===== config.mk =====
export PLATFORM = asap7
export DESIGN_NAME = display_writer_flat
export DESIGN_NICKNAME = d
export VERILOG_FILES = /design/src/rtl/display_pkg.sv /design/src/rtl/display_writer_if.sv /design/src/rtl/display_writer_lead_nz_detect.sv /design/src/rtl/display_writer.sv /design/src/flat_wrapper.sv
export SDC_FILE = /design/constraint.sdc
export NUM_CORES = 1
export LEC_CHECK = 0
export BUFFER_PORTS_ARGS = -buffer_cell BUFx3_ASAP7_75t_R
export CAP_MARGIN = 20
export CORE_UTILIZATION = 45
export CORNER = WC
export DETAILED_ROUTE_END_ITERATION = 6
export GPL_ROUTABILITY_DRIVEN = 1
export PLACE_DENSITY_LB_ADDON = 0.15
export SLEW_MARGIN = 0
export SYNTH_ARGS = -nofsm -noshare
export SYNTH_HDL_FRONTEND = slang
export SYNTH_SLANG_ARGS = --single-unit

===== constraint.sdc =====
# times in ps, capacitances in fF
create_clock -name clk -period 545 [get_ports clk]
set_input_delay 109 -clock clk [delete_from_list [all_inputs] [get_ports clk]]
set_output_delay 109 -clock clk [all_outputs]
set_load 5 [all_outputs]

===== src/rtl/display_pkg.sv =====
// Shared types, widths and DIN field layout for the seven-segment display writer.
package display_pkg;

    typedef enum logic [1:0] {
        IDLE  = 2'd0,
        WRITE = 2'd1,
        HOLD  = 2'd2,
        DONE  = 2'd3
    } state_e;

    localparam int NUM_DIGITS = 8;
    localparam int ADDR_W     = 3;
    localparam int DIN_W      = 6;

    localparam int DIN_EN     = 5;
    localparam int DIN_NIB_HI = 4;
    localparam int DIN_NIB_LO = 1;
    localparam int DIN_DP     = 0;

    // A disabled digit always carries a zero nibble so a blanked digit is fully defined.
    function automatic logic [DIN_W-1:0] pack_din(input logic en, input logic [3:0] nib,
                                                  input logic dp);
        logic [DIN_W-1:0] d;
        d                         = '0;
        d[DIN_EN]                 = en;
        d[DIN_NIB_HI:DIN_NIB_LO]  = en ? nib : 4'h0;
        d[DIN_DP]                 = dp;
        return d;
    endfunction

endpackage


===== src/rtl/display_writer_if.sv =====
// CPU-side handshake plus display write bus of the display writer.
// slave = the writer's view, master = the CPU/display-model view.
interface display_writer_if;
    import display_pkg::*;

    logic              in_valid;
    logic              in_ready;
    logic [31:0]       value;
    logic [7:0]        dp_mask;
    logic              busy;
    logic              done;
    logic [ADDR_W-1:0] WADD;
    logic [DIN_W-1:0]  DIN;
    logic              enter;

    modport slave (
        input  in_valid, value, dp_mask,
        output in_ready, busy, done, WADD, DIN, enter
    );

    modport master (
        output in_valid, value, dp_mask,
        input  in_ready, busy, done, WADD, DIN, enter
    );

endinterface


===== src/rtl/display_writer_lead_nz_detect.sv =====
// Highest non-zero nibble index of a 32-bit word (0 when the word is zero).
// Only compiled when DISPLAY_WRITER_LZB_EN is defined.
`ifdef DISPLAY_WRITER_LZB_EN
module lead_nz_detect (
    input  logic [31:0] value,
    output logic [2:0]  msd
);

    always_comb begin
        msd = '0;
        for (int i = 1; i < 8; i++) begin
            if (value[i*4 +: 4] != 4'h0) msd = 3'(i);
        end
    end

endmodule
`endif


===== src/rtl/display_writer.sv =====
// Serialises a 32-bit hex word plus decimal-point mask into 8 display digit writes.
// Define DISPLAY_WRITER_LZB_EN to enable leading-zero blanking.
module display_writer
    import display_pkg::*;
#(
    parameter int NUM_DIGITS  = 8,
    parameter int HOLD_CYCLES = 1
) (
    input  logic             clk,
    input  logic             rst_n,
    display_writer_if.slave  bus
);

    localparam logic [1:0]        S_IDLE    = IDLE;
    localparam logic [1:0]        S_WRITE   = WRITE;
    localparam logic [1:0]        S_HOLD    = HOLD;
    localparam logic [1:0]        S_DONE    = DONE;
    localparam logic [ADDR_W-1:0] LAST_IDX  = ADDR_W'(NUM_DIGITS - 1);
    localparam logic [3:0]        HOLD_LOAD = 4'(HOLD_CYCLES - 1);

    logic [1:0]        state;
    logic [ADDR_W-1:0] idx;
    logic [ADDR_W-1:0] idx_nxt;
    logic [3:0]        hold_cnt;
    logic [31:0]       value_r;
    logic [7:0]        dp_r;
    logic              en_nxt;
    logic              accept;

    assign accept  = bus.in_valid && (state == S_IDLE);
    assign idx_nxt = idx + 1'b1;

`ifdef DISPLAY_WRITER_LZB_EN
    logic [2:0] msd_in;
    logic [2:0] msd_r;

    lead_nz_detect u_lead_nz_detect (
        .value (bus.value),
        .msd   (msd_in)
    );

    // Digits above the most-significant non-zero nibble are blanked.
    assign en_nxt = (idx_nxt <= msd_r);

    always_ff @(posedge clk) begin
        if (accept) msd_r <= msd_in;
    end
`else
    assign en_nxt = 1'b1;
`endif

    // Word capture: data only, no reset needed.
    always_ff @(posedge clk) begin
        if (accept) begin
            value_r <= bus.value;
            dp_r    <= bus.dp_mask;
        end
    end

    always_ff @(posedge clk or negedge rst_n) begin
        if (!rst_n) begin
            state        <= S_IDLE;
            idx          <= '0;
            hold_cnt     <= '0;
            bus.WADD     <= '0;
            bus.DIN      <= '0;
            bus.enter    <= 1'b0;
            bus.done     <= 1'b0;
            bus.busy     <= 1'b0;
            bus.in_ready <= 1'b1;
        end else begin
            case (state)
                S_IDLE: begin
                    if (bus.in_valid) begin
                        // Digit 0 is always enabled, so no detector result is needed here.
                        state        <= S_WRITE;
                        idx          <= '0;
                        bus.enter    <= 1'b1;
                        bus.WADD     <= '0;
                        bus.DIN      <= pack_din(1'b1, bus.value[3:0], bus.dp_mask[0]);
                        bus.busy     <= 1'b1;
                        bus.in_ready <= 1'b0;
                    end
                end
                S_WRITE: begin
                    bus.enter <= 1'b0;
                    hold_cnt  <= HOLD_LOAD;
                    state     <= S_HOLD;
                end
                S_HOLD: begin
                    if (hold_cnt != 4'd0) begin
                        hold_cnt <= hold_cnt - 4'd1;
                    end else if (idx == LAST_IDX) begin
                        state    <= S_DONE;
                        bus.done <= 1'b1;
                    end else begin
                        idx       <= idx_nxt;
                        state     <= S_WRITE;
                        bus.enter <= 1'b1;
                        bus.WADD  <= idx_nxt;
                        bus.DIN   <= pack_din(en_nxt, value_r[{idx_nxt, 2'b00} +: 4],
                                              dp_r[idx_nxt]);
                    end
                end
                S_DONE: begin
                    bus.done     <= 1'b0;
                    bus.busy     <= 1'b0;
                    bus.in_ready <= 1'b1;
                    state        <= S_IDLE;
                end
                default: state <= S_IDLE;
            endcase
        end
    end

endmodule


===== src/flat_wrapper.sv =====
// flat-port wrapper written by rule: the top's interface ports become plain ports
module display_writer_flat import display_pkg::*;
#(
    parameter int NUM_DIGITS  = 8,
    parameter int HOLD_CYCLES = 1
)
  (clk, rst_n, bus_in_valid, bus_value, bus_dp_mask, bus_in_ready, bus_busy, bus_done, bus_WADD, bus_DIN, bus_enter);
  display_writer_if bus_i ();
  input  logic clk;
  input  logic rst_n;
  input wire logic [$bits(bus_i.in_valid)-1:0] bus_in_valid;
  input wire logic [$bits(bus_i.value)-1:0] bus_value;
  input wire logic [$bits(bus_i.dp_mask)-1:0] bus_dp_mask;
  output wire logic [$bits(bus_i.in_ready)-1:0] bus_in_ready;
  output wire logic [$bits(bus_i.busy)-1:0] bus_busy;
  output wire logic [$bits(bus_i.done)-1:0] bus_done;
  output wire logic [$bits(bus_i.WADD)-1:0] bus_WADD;
  output wire logic [$bits(bus_i.DIN)-1:0] bus_DIN;
  output wire logic [$bits(bus_i.enter)-1:0] bus_enter;
  assign bus_i.in_valid = bus_in_valid;
  assign bus_i.value = bus_value;
  assign bus_i.dp_mask = bus_dp_mask;
  assign bus_in_ready = bus_i.in_ready;
  assign bus_busy = bus_i.busy;
  assign bus_done = bus_i.done;
  assign bus_WADD = bus_i.WADD;
  assign bus_DIN = bus_i.DIN;
  assign bus_enter = bus_i.enter;
  display_writer #(.NUM_DIGITS(NUM_DIGITS), .HOLD_CYCLES(HOLD_CYCLES)) u_core (.clk(clk), .rst_n(rst_n), .bus(bus_i));
endmodule

== Word level (Yosys, flattened, before mapping) ==
Cells that the tools add are included.
Storage, ports and cells
  register bits: 59
  input port bits: 43
  output and inout port bits: 13
  logic and storage cells: 63
Cells by class
  add/sub/neg operators: 2
  order comparisons: 1
  equal/unequal tests: 9
  shift-type cells: 1
  mux-type cells: 26
  reductions and logical operators: 14
Operators with widths (count)
  32-bit by 6-bit variable part select with 4-bit output: 1
  6-bit two-way mux: 3
  6-bit case mux with 2 select lines: 1
  3-bit two-way mux: 3
  2-bit case mux with 4 select lines: 1
  4-bit case mux with 2 select lines: 1
  4-bit AND reduction: 2
  2-bit nonzero test: 4
  1-bit two-way mux: 7
  2-bit two-way mux: 3
  2-bit inequality test (second input constant): 3
  1-bit case mux with 2 select lines: 3
  3-bit case mux with 2 select lines: 1
  2-bit AND reduction: 3
  2-bit == test (second input constant): 2
  3-bit by 4-bit less-than comparator with 1-bit output (second input constant): 1
  4-bit two-way mux: 1
  2-bit by 1-bit inequality test with 1-bit output (second input constant): 2
  4-bit nonzero test: 1
  4-bit by 1-bit subtractor with 4-bit output (second input constant): 1
  3-bit by 1-bit adder with 3-bit output (second input constant): 1
  1-bit binary-select mux with 3-bit select: 1
  3-bit == test (second input constant): 1
  1-bit case mux with 3 select lines: 1
  other kinds (5): 5

== Depth between registers and ports, before layout ==
Gate-level depths: netlist of run 1.
  depth after elaboration: 6
  depth in mapped cells: 7
  mapped depth without buffers: 5

== Least setup slack after synthesis of run 1 ==
No wires, ideal clock.
  path type: flip-flop to flip-flop
  start: reg u_core.bus.WADD[1] (netlist name)
  end: reg u_core.bus.DIN[1] (netlist name)
  arrival time: 409.1 ps
  path slack: 125.4 ps
  stages on the path, launching flop included: 8
  path buffers: 2
  period minus slack after synthesis: 419.6 ps
  cells stage by stage: DFFASRHQNx1 -> BUFx4f -> NAND2x2 -> NOR2x1 -> OA222x2 -> OR3x1 -> OA211x2 -> BUFx6f

== Final worst setup path of run 1 ==
  start: reg u_core.bus.WADD[1] (netlist name)
  end: out bus_WADD[1]
RTL lines
  to (decl): line flat_wrapper.sv:17  | output wire logic [$bits(bus_i.WADD)-1:0] bus_WADD;
No word-level cell between the ends.

==> results of run 1 <==
## synth_stat cells
library cell / count
NOR2x1: 37
AO22x1: 1
BUFx6f: 5
OAI21x1: 9
INVx1: 30
AND2x2: 16
NAND2x2: 3
AND3x1: 7
OR4x1: 2
AOI211x1: 1
OR2x2: 4
BUFx2: 14
BUFx4f: 1
OR3x1: 6
TIEHIx1: 1
DFFHQNx1: 40
AO21x1: 54
DFFASRHQNx1: 19
BUFx3: 3
OA21x2: 12
NAND2x1: 6
OA222x2: 8
INVx2: 1
OA211x2: 5
AND4x1: 1
AO32x1: 1
AOI21x1: 7
## registers in the layout, indices dropped and copies added, names as in the netlist
signal / count
u_core.bus.enter: 1
u_core.bus.DIN: 6
u_core.value_r: 32
u_core.dp_r: 8
u_core.hold_cnt: 4
u_core.bus.WADD: 3
u_core.bus.done: 1
u_core.bus.busy: 1
u_core.bus.in_ready: 1
u_core.state: 2
## routing by layer
metal,vias to the layer above,wire length [um],global-route usage (%)
M7,-,0,0
M6,0,0,0
M5,0,34,3.05
M4,40,70,3.79
M3,131,301,11.6
M2,1411,317,16.6
M1,1092,-,-
## stage by stage
step	hold WS, ps	setup WS, ps	instance area [um^2]	power (mW)
2_1_floorplan	66.2	125	40.8	0.420
3_3_place_gp	79.7	108	45.9	0.439
3_5_place_dp	79.5	107	45.9	0.440
4_1_cts	10.3	51.6	47.2	0.501
5_1_grt	2.18	34.9	47.2	0.518
6_report	11.2	54.9	47.2	0.499
## worst min-delay path by stage
stage,depth (start not counted),to,slack (ps)
after CTS,1,u_core.bus.busy,10
after detailed placement,1,u_core.dp_r[0],80
after global routing,1,u_core.bus.WADD[0],2
after global placement,1,u_core.dp_r[0],80
final,1,u_core.bus.WADD[0],11
after floorplan,0,u_core.bus.in_ready,66
## where the power goes
group          total, mW  leakage [nW]  switching, mW  internal [mW]
logic              0.224           331          0.112          0.113
registers          0.211           164         0.0358          0.175
clock network     0.0630          21.0         0.0341         0.0288
total              0.499           517          0.181          0.317
## worst register-to-register path, stage delays in order (launching register included)
cell and delay (ps):
DFFASRHQNx1 151, BUFx2 66, NOR2x1 37, NAND2x1 35, OA222x2 57, OR3x1 44
OA211x2 55
## cells by family (layout without fill, tap and decap cells)
group	count (synthesis)	count (layout)	share of synthesized area, %
compound gates	98	98	25.5
flops	59	59	47.1
buf+inv	54	106	8.74
simple gates	82	82	18.5
other cells	1	19	0.109
## area by class of cell
cell class	count	area, um^2	area share [%]
tie	19	0.831	1.76
clock buffer	13	1.21	2.56
inverter	31	1.37	2.90
multi-input combinational	180	17.6	37.3
sequential	59	18.9	40.0
tap	68	1.98	4.20
clock inverter	2	0.146	0.309
timing repair buffer	60	5.19	11.0
==> impl_metrics.yaml, run 1 <==
cts:
  cts_tree: "built"
  clockRootBuffer: "BUFx2"
  clockBufferDepth: 2
  hold_buffers: 0
  cts_resized: 0
  numCtsBuffers: 9
  h-tree-depth: 3
  postCtsSetupBuffers: 0
  path_clk_slew_ps: 47
  insertion_delay_ps: 94
  clock_sinks: 59
grt:
  grt_pass1_vias: 2502
  grt_use_total_pct: 7.01
  grt_pass1_wl_mm: 1.17
  grt.overflow.total: 0
  grt_max_degree: 40
floorplanning:
  initial_utilization_pct: 46.4
  ios: 56
  dieHeight_um: 11.4
  core_area_um2: 86.3
  rows: 34
  die_x_um: 11.4
  die-area_um2: 131
final_layout:
  final_common_cell: "BUFx3"
  fin_util_pct: 54.7
  finalNonFillerCells: 432
  drive_above_1_share_pct: 34.1
  antenna_cells: 0
  layout_common_cells: "56 x BUFx3, 54 x AO21x1, 40 x DFFHQNx1"
  area_delta_synth_final_pct: 18.0
  nNetsFinal: 403
  fillers: 501
sta:
  period_share_pct: 89.9
  rsz0062_at_grt: "false"
  clock.fmax_ghz: 2.04
  period_needed_ps: 490
  worst_pin_slew_ps: 254
  fin_skew_ps: 9.25
  setup_viol: 0
  slew_headroom_pct: 20.7
  final.setup.tns_ps: 0
  hold_viol: 0
  report.final.slew_viol_count: 0
hold_path:
  hp-class: "in2async"
logic_synthesis:
  synth_area_leaders: "DFFHQNx1 29%, DFFASRHQNx1 18%, AO21x1 12%, NOR2x1 8.1%, AND2x2 3.5%"
  yosys_warnings: 1
  yosys.area.top_type: "DFFHQNx1"
  seq_area_frac_synth_pct: 47.1
  ys_ff_latch: 59
  synth.top_cell.area_share_pct: 29.1
  synthesis.area_um2: 40.0
  avgSynthCellArea_um2: 0.136
  synth.distinct_cells: 27
  netlist_instances: 294
setup_path:
  crit_chain: "BUFx2 -> INVx1 -> BUFx3"
  reg2reg_depth: 6
  max_stage_delay_ps: 135
  worst-path-max-fanout: 14
  r2r_end: "u_core.bus.DIN[4]"
  worstPathRequired_ps: 436
  startpoint: "u_core.bus.WADD[1]"
  worst-path-stages: 3
  cp_slowest_cell: "DFFASRHQNx1"
  endpoint_kind: "primary output"
  cp_num_buf_inv: 3
  crit_path_end: "bus_WADD[1]"
  r2r_slack_ps: 90
  cp_top_family: "buffers and inverters"
  crit_arrival_ps: 381
  critPathLaunchType: "flop"
  r2r-start: "u_core.bus.WADD[0]"
  crit_type: "reg2out"
detailed_routing:
  wl_per_cell_um: 1.68
  wl_um: 724
  route.detailed.drc: 0
  viasPerCell: 6.19
  ant_nets: 0
  num_vias: 2674
  drt_first_pass_iters: 3
  drt_iter0_drc: 66
placed_design:
  dp_hpwl_um: 561
  port_buffers: 55
  dpl.cell_count: 417
  gp_congestion: 0.587
pwr:
  power.leakage_nw: 517
  powerDensity_nw_per_um2: 10600
  ir_worst_vdd_uv: 2640
job:
  maxCapViolCount: 0
run_status:
  status: "completed"
No activity file was read; power rests on OpenSTA's default activity.
==> run 2: changes to the inputs <==
--- a/config.mk
+++ b/config.mk
@@ -11,7 +11,7 @@
 export CORNER = WC
 export DETAILED_ROUTE_END_ITERATION = 6
 export GPL_ROUTABILITY_DRIVEN = 1
-export PLACE_DENSITY_LB_ADDON = 0.15
+export PLACE_DENSITY = 0.72
 export SLEW_MARGIN = 0
 export SYNTH_ARGS = -nofsm -noshare
 export SYNTH_HDL_FRONTEND = slang
==> impl_metrics.yaml, run 2 (synthesized netlist as in run 1, its figures left out) <==
run_status:
  status: "completed"
cts:
  clockRootBuffer: "BUFx2"
  postCtsSetupBuffers: 0
  path_clk_slew_ps: 48
  cts_tree: "built"
  clock_sinks: 59
  insertion_delay_ps: 93
  cts_resized: 0
  h-tree-depth: 3
  hold_buffers: 0
  clockBufferDepth: 2
  numCtsBuffers: 9
pwr:
  powerDensity_nw_per_um2: 10600
  power.leakage_nw: 524
  finalPower_mw: 0.505
  ir_worst_vdd_uv: 2620
setup_path:
  crit_arrival_ps: 368
  endpoint_kind: "primary output"
  worst-path-max-fanout: 14
  critPathLaunchType: "flop"
  cp_slowest_cell: "DFFASRHQNx1"
  crit_chain: "INVx1 -> BUFx3"
  worstPathRequired_ps: 436
  max_stage_delay_ps: 168
  crit_type: "reg2out"
final_layout:
  layout_common_cells: "56 x BUFx3, 54 x AO21x1, 40 x DFFHQNx1"
  final_common_cell: "BUFx3"
  drive_above_1_share_pct: 34.1
  largest_register: "u_core.value_r"
  top_regs: "u_core.value_r (32), u_core.dp_r (8), u_core.bus.DIN (6)"
  antenna_cells: 0
  final_area_um2: 47.5
  fillers: 476
  largest_register_ffs: 32
  nNetsFinal: 402
  finalNonFillerCells: 432
  area_delta_synth_final_pct: 18.6
sta:
  rsz0062_at_grt: "false"
  period_share_pct: 87.5
  final.setup.tns_ps: 0
  clock.fmax_ghz: 2.10
  report.final.slew_viol_count: 0
  hold_ws_ps: 11.6
  worst_pin_slew_ps: 182
  slew_headroom_pct: 43.1
  hold_viol: 0
  period_needed_ps: 477
  setup_viol: 0
  fin_skew_ps: 9.45
hold_path:
  hp-class: "in2async"
detailed_routing:
  wl_per_cell_um: 1.66
  wl_um: 719
  drt_iter0_drc: 80
  drt_first_pass_iters: 2
  num_vias: 2689
  ant_nets: 0
  viasPerCell: 6.22
  route.detailed.drc: 0
floorplanning:
  die_x_um: 11.4
  dieHeight_um: 11.4
  ios: 56
  rows: 34
  initial_utilization_pct: 46.4
  core_area_um2: 86.3
  die-area_um2: 131
placed_design:
  dpl.cell_count: 416
  port_buffers: 55
  placed_area_um2: 45.9
  dp_hpwl_um: 556
  gp_congestion: 0.580
grt:
  grt_pass1_wl_mm: 1.19
  grt_max_degree: 36
  grt.overflow.total: 0
  grt_pass1_vias: 2563
  grt_use_total_pct: 6.99
job:
  maxCapViolCount: 0
==> run 2: worst max-delay path: cells and delay by family, from the launching register on <==
kind | cells | cell delay [ps]
flip-flops | 1 | 168
buffers and inverters | 2 | 107
==> run 2: where the power goes <==
| part | internal [mW] | leakage [nW] | switching (mW) |
|---|---|---|---|
| sequential | 0.175 | 164 | 0.0365 |
| clock | 0.0354 | 24.5 | 0.0342 |
| combinational | 0.113 | 335 | 0.110 |
==> run 2: final timing paths <==
check,start,end,slack (ps),cells after the start
min in group clk,bus_value[6],u_core.value_r[6],38,2
min reg2reg,u_core.dp_r[0],u_core.dp_r[0],76,1
max,u_core.bus.WADD[0],bus_WADD[0],68,2
min,rst_n,u_core.bus.WADD[1],12,1
max in group asynchronous,rst_n,u_core.bus.in_ready,473,1
max reg2reg,u_core.bus.WADD[1],u_core.bus.DIN[3],87,6
==> run 2: per-layer routing <==
metal  GRT usage [%]  wire (um)
M3              12.0        313
M7                 0          0
M2              16.4        299
M6                 0          0
M4              3.10         68
M5              3.20         37
==> run 2: stage by stage <==
step           setup slack (ps)  utilization (%)
3_3_place_gp                109             53.2
5_1_grt                    45.9             55.0
6_report                   68.3             55.0
3_5_place_dp                102             53.2
2_1_floorplan               125                -
4_1_cts                    65.2             55.0
==> run 2: final cells by class <==
cell class | instances | area (um^2) | share of cell area, %
Sequential cell | 59 | 18.9 | 39.8
Tap cell | 68 | 1.98 | 4.18
Tie cell | 19 | 0.831 | 1.75
Timing Repair Buffer | 59 | 5.23 | 11.0
Clock buffer | 16 | 1.56 | 3.29
Inverter | 31 | 1.37 | 2.89
Multi-Input combinational cell | 180 | 17.6 | 37.1
==> run 3: changes to the inputs <==
--- a/config.mk
+++ b/config.mk
@@ -5,13 +5,13 @@
 export SDC_FILE = /design/constraint.sdc
 export NUM_CORES = 1
 export LEC_CHECK = 0
-export BUFFER_PORTS_ARGS = -buffer_cell BUFx3_ASAP7_75t_R
 export CAP_MARGIN = 20
 export CORE_UTILIZATION = 45
 export CORNER = WC
 export DETAILED_ROUTE_END_ITERATION = 6
+export DONT_BUFFER_PORTS = 1
 export GPL_ROUTABILITY_DRIVEN = 1
-export PLACE_DENSITY = 0.72
+export PLACE_DENSITY = 0.66
 export SLEW_MARGIN = 0
 export SYNTH_ARGS = -nofsm -noshare
 export SYNTH_HDL_FRONTEND = slang
==> impl_metrics.yaml, run 3 (synthesized netlist as in run 1, its figures left out) <==
setup_path:
  worstPathRequired_ps: 436
  r2r_slack_ps: 80
  max_stage_delay_ps: 145
  reg2reg_depth: 6
  crit_chain: "BUFx3 -> INVx1"
  worst-path-max-fanout: 16
  endpoint_kind: "primary output"
  cp_slowest_cell: "DFFASRHQNx1"
  crit_type: "reg2out"
  r2r-start: "u_core.bus.WADD[1]"
  r2r_end: "u_core.bus.DIN[4]"
  critPathLaunchType: "flop"
  crit_arrival_ps: 380
sta:
  period_needed_ps: 489
  final.setup.tns_ps: 0
  clock.fmax_ghz: 2.04
  fin_skew_ps: 7.97
  slew_headroom_pct: 56.8
  rsz0062_at_grt: "false"
  setup_viol: 0
  period_share_pct: 89.7
  worst_pin_slew_ps: 138
  hold_ws_ps: 17.0
  report.final.slew_viol_count: 0
  hold_viol: 0
cts:
  cts_tree: "built"
  cts_resized: 0
  path_clk_slew_ps: 45
  h-tree-depth: 3
  clock_sinks: 59
  numCtsBuffers: 9
  insertion_delay_ps: 92
  clockRootBuffer: "BUFx2"
  clockBufferDepth: 2
final_layout:
  drive_above_1_share_pct: 22.6
  area_delta_synth_final_pct: 6.89
  antenna_cells: 0
  multi_input_area_um2: 17.6
  final_common_cell: "AO21x1"
  finalNonFillerCells: 378
  final_area_um2: 42.8
  top_regs: "u_core.value_r (32), u_core.dp_r (8), u_core.bus.DIN (6)"
  nNetsFinal: 349
  layout_common_cells: "54 x AO21x1, 40 x DFFHQNx1, 37 x NOR2x1"
  regArea_um2: 18.9
  fillers: 460
  largest_register_ffs: 32
  largest_register: "u_core.value_r"
grt:
  grt_pass1_vias: 2281
  grt_max_degree: 51
  grt_pass1_wl_mm: 1.16
  grt.overflow.total: 0
  grt_use_total_pct: 7.05
  grtUsagem4_pct: 3.58
  m2_usage_pct: 15.8
  m3_usage_pct: 11.9
  grt_busiest_layer: "M2"
placed_design:
  gp_congestion: 0.591
  dpl.cell_count: 362
  placed_area_um2: 41.1
  port_buffers: 0
  dp_hpwl_um: 572
detailed_routing:
  num_vias: 2435
  drt_iter0_drc: 100
  wl_um: 737
  viasPerCell: 6.44
  drt_first_pass_iters: 3
  route.detailed.drc: 0
  ant_nets: 0
  wl_per_cell_um: 1.95
pwr:
  ir_worst_vdd_uv: 2800
  power.leakage_nw: 440
  powerDensity_nw_per_um2: 11500
  finalPower_mw: 0.492
  pwr-share-seq_pct: 43.0
  internal_power_mw: 0.313
  clkPwrFrac_pct: 14.8
  p_comb_share_pct: 42.2
  p_sw_share_pct: 36.4
  p_switching_mw: 0.179
job:
  maxCapViolCount: 0
floorplanning:
  die_x_um: 11.4
  core_area_um2: 86.3
  die-area_um2: 131
  rows: 34
  dieHeight_um: 11.4
  ios: 56
  initial_utilization_pct: 46.4
run_status:
  status: "completed"
hold_path:
  whs_endpoint: "u_core.dp_r[3]"
  hold_depth: 1
  hp-start: "bus_dp_mask[3]"
  hp-class: "in2reg"
==> run 3: cell count changes in the layout (fill, tap and decap cells not counted) <==
cell and delta:
BUFx10 -2, BUFx2 +2, BUFx24 +1, BUFx3 -55
BUFx4 +1, BUFx6f -1
==> run 3: layer usage <==
metal	vias up	routed length [um]	part of all wire (%)
M1	984	-	-
M2	1264	294	40
M3	145	314	43
M4	42	77	10
M5	0	50	6.8
M6	0	0	0
M7	-	0	0
==> run 3: critical path, delay by kind of cell (launching register included) <==
kind / cells / cell delay [ps]
flip-flops: 1 / 145
buffers and inverters: 2 / 140
==> run 3: final cells by class <==
class / count / share of cell area, %
repair buffers: 6 / 1.16
flip-flops and latches: 59 / 44.1
well taps: 68 / 4.64
inverters: 31 / 3.20
tie cells: 19 / 1.94
multi-input cells: 180 / 41.2
clock buffers: 15 / 3.78
==> run 3: how the worst max path moves through the flow <==
| stage | from | to | slack [ps] | depth (start not counted) |
|---|---|---|---|---|
| after floorplan | u_core.bus.WADD[1] | u_core.bus.DIN[1] | 125 | 7 |
| after global placement | u_core.bus.WADD[1] | u_core.bus.DIN[1] | 99 | 6 |
| after detailed placement | u_core.bus.WADD[1] | u_core.bus.DIN[1] | 91 | 6 |
| after CTS | u_core.bus.WADD[1] | bus_WADD[1] | 53 | 2 |
| after global routing | u_core.bus.WADD[1] | bus_WADD[1] | 40 | 2 |
| final | u_core.bus.WADD[1] | bus_WADD[1] | 56 | 2 |
==> run 3: power groups by stage <==
stage	Sequential, mW	Clock [mW]	Combinational (mW)
2_1_floorplan	0.204	0	0.216
3_5_place_dp	0.216	0	0.207
6_report	0.211	0.0728	0.208
4_1_cts	0.212	0.0741	0.208
5_1_grt	0.215	0.0776	0.218
3_3_place_gp	0.216	0	0.204
==> run 3: what timing repair did <==
item,in CTS,in global routing
hold buffers,1,0
setup buffers,0,0
hold endpoints to repair,19,0
==> run 3: per-stage QoR <==
| step | setup WS (ps) | util (%) |
|---|---|---|
| 5_1_grt | 39.6 | 49.6 |
| 2_1_floorplan | 125 | - |
| 3_5_place_dp | 90.9 | 47.6 |
| 6_report | 55.9 | 49.6 |
| 3_3_place_gp | 99.1 | 47.6 |
| 4_1_cts | 52.8 | 49.6 |
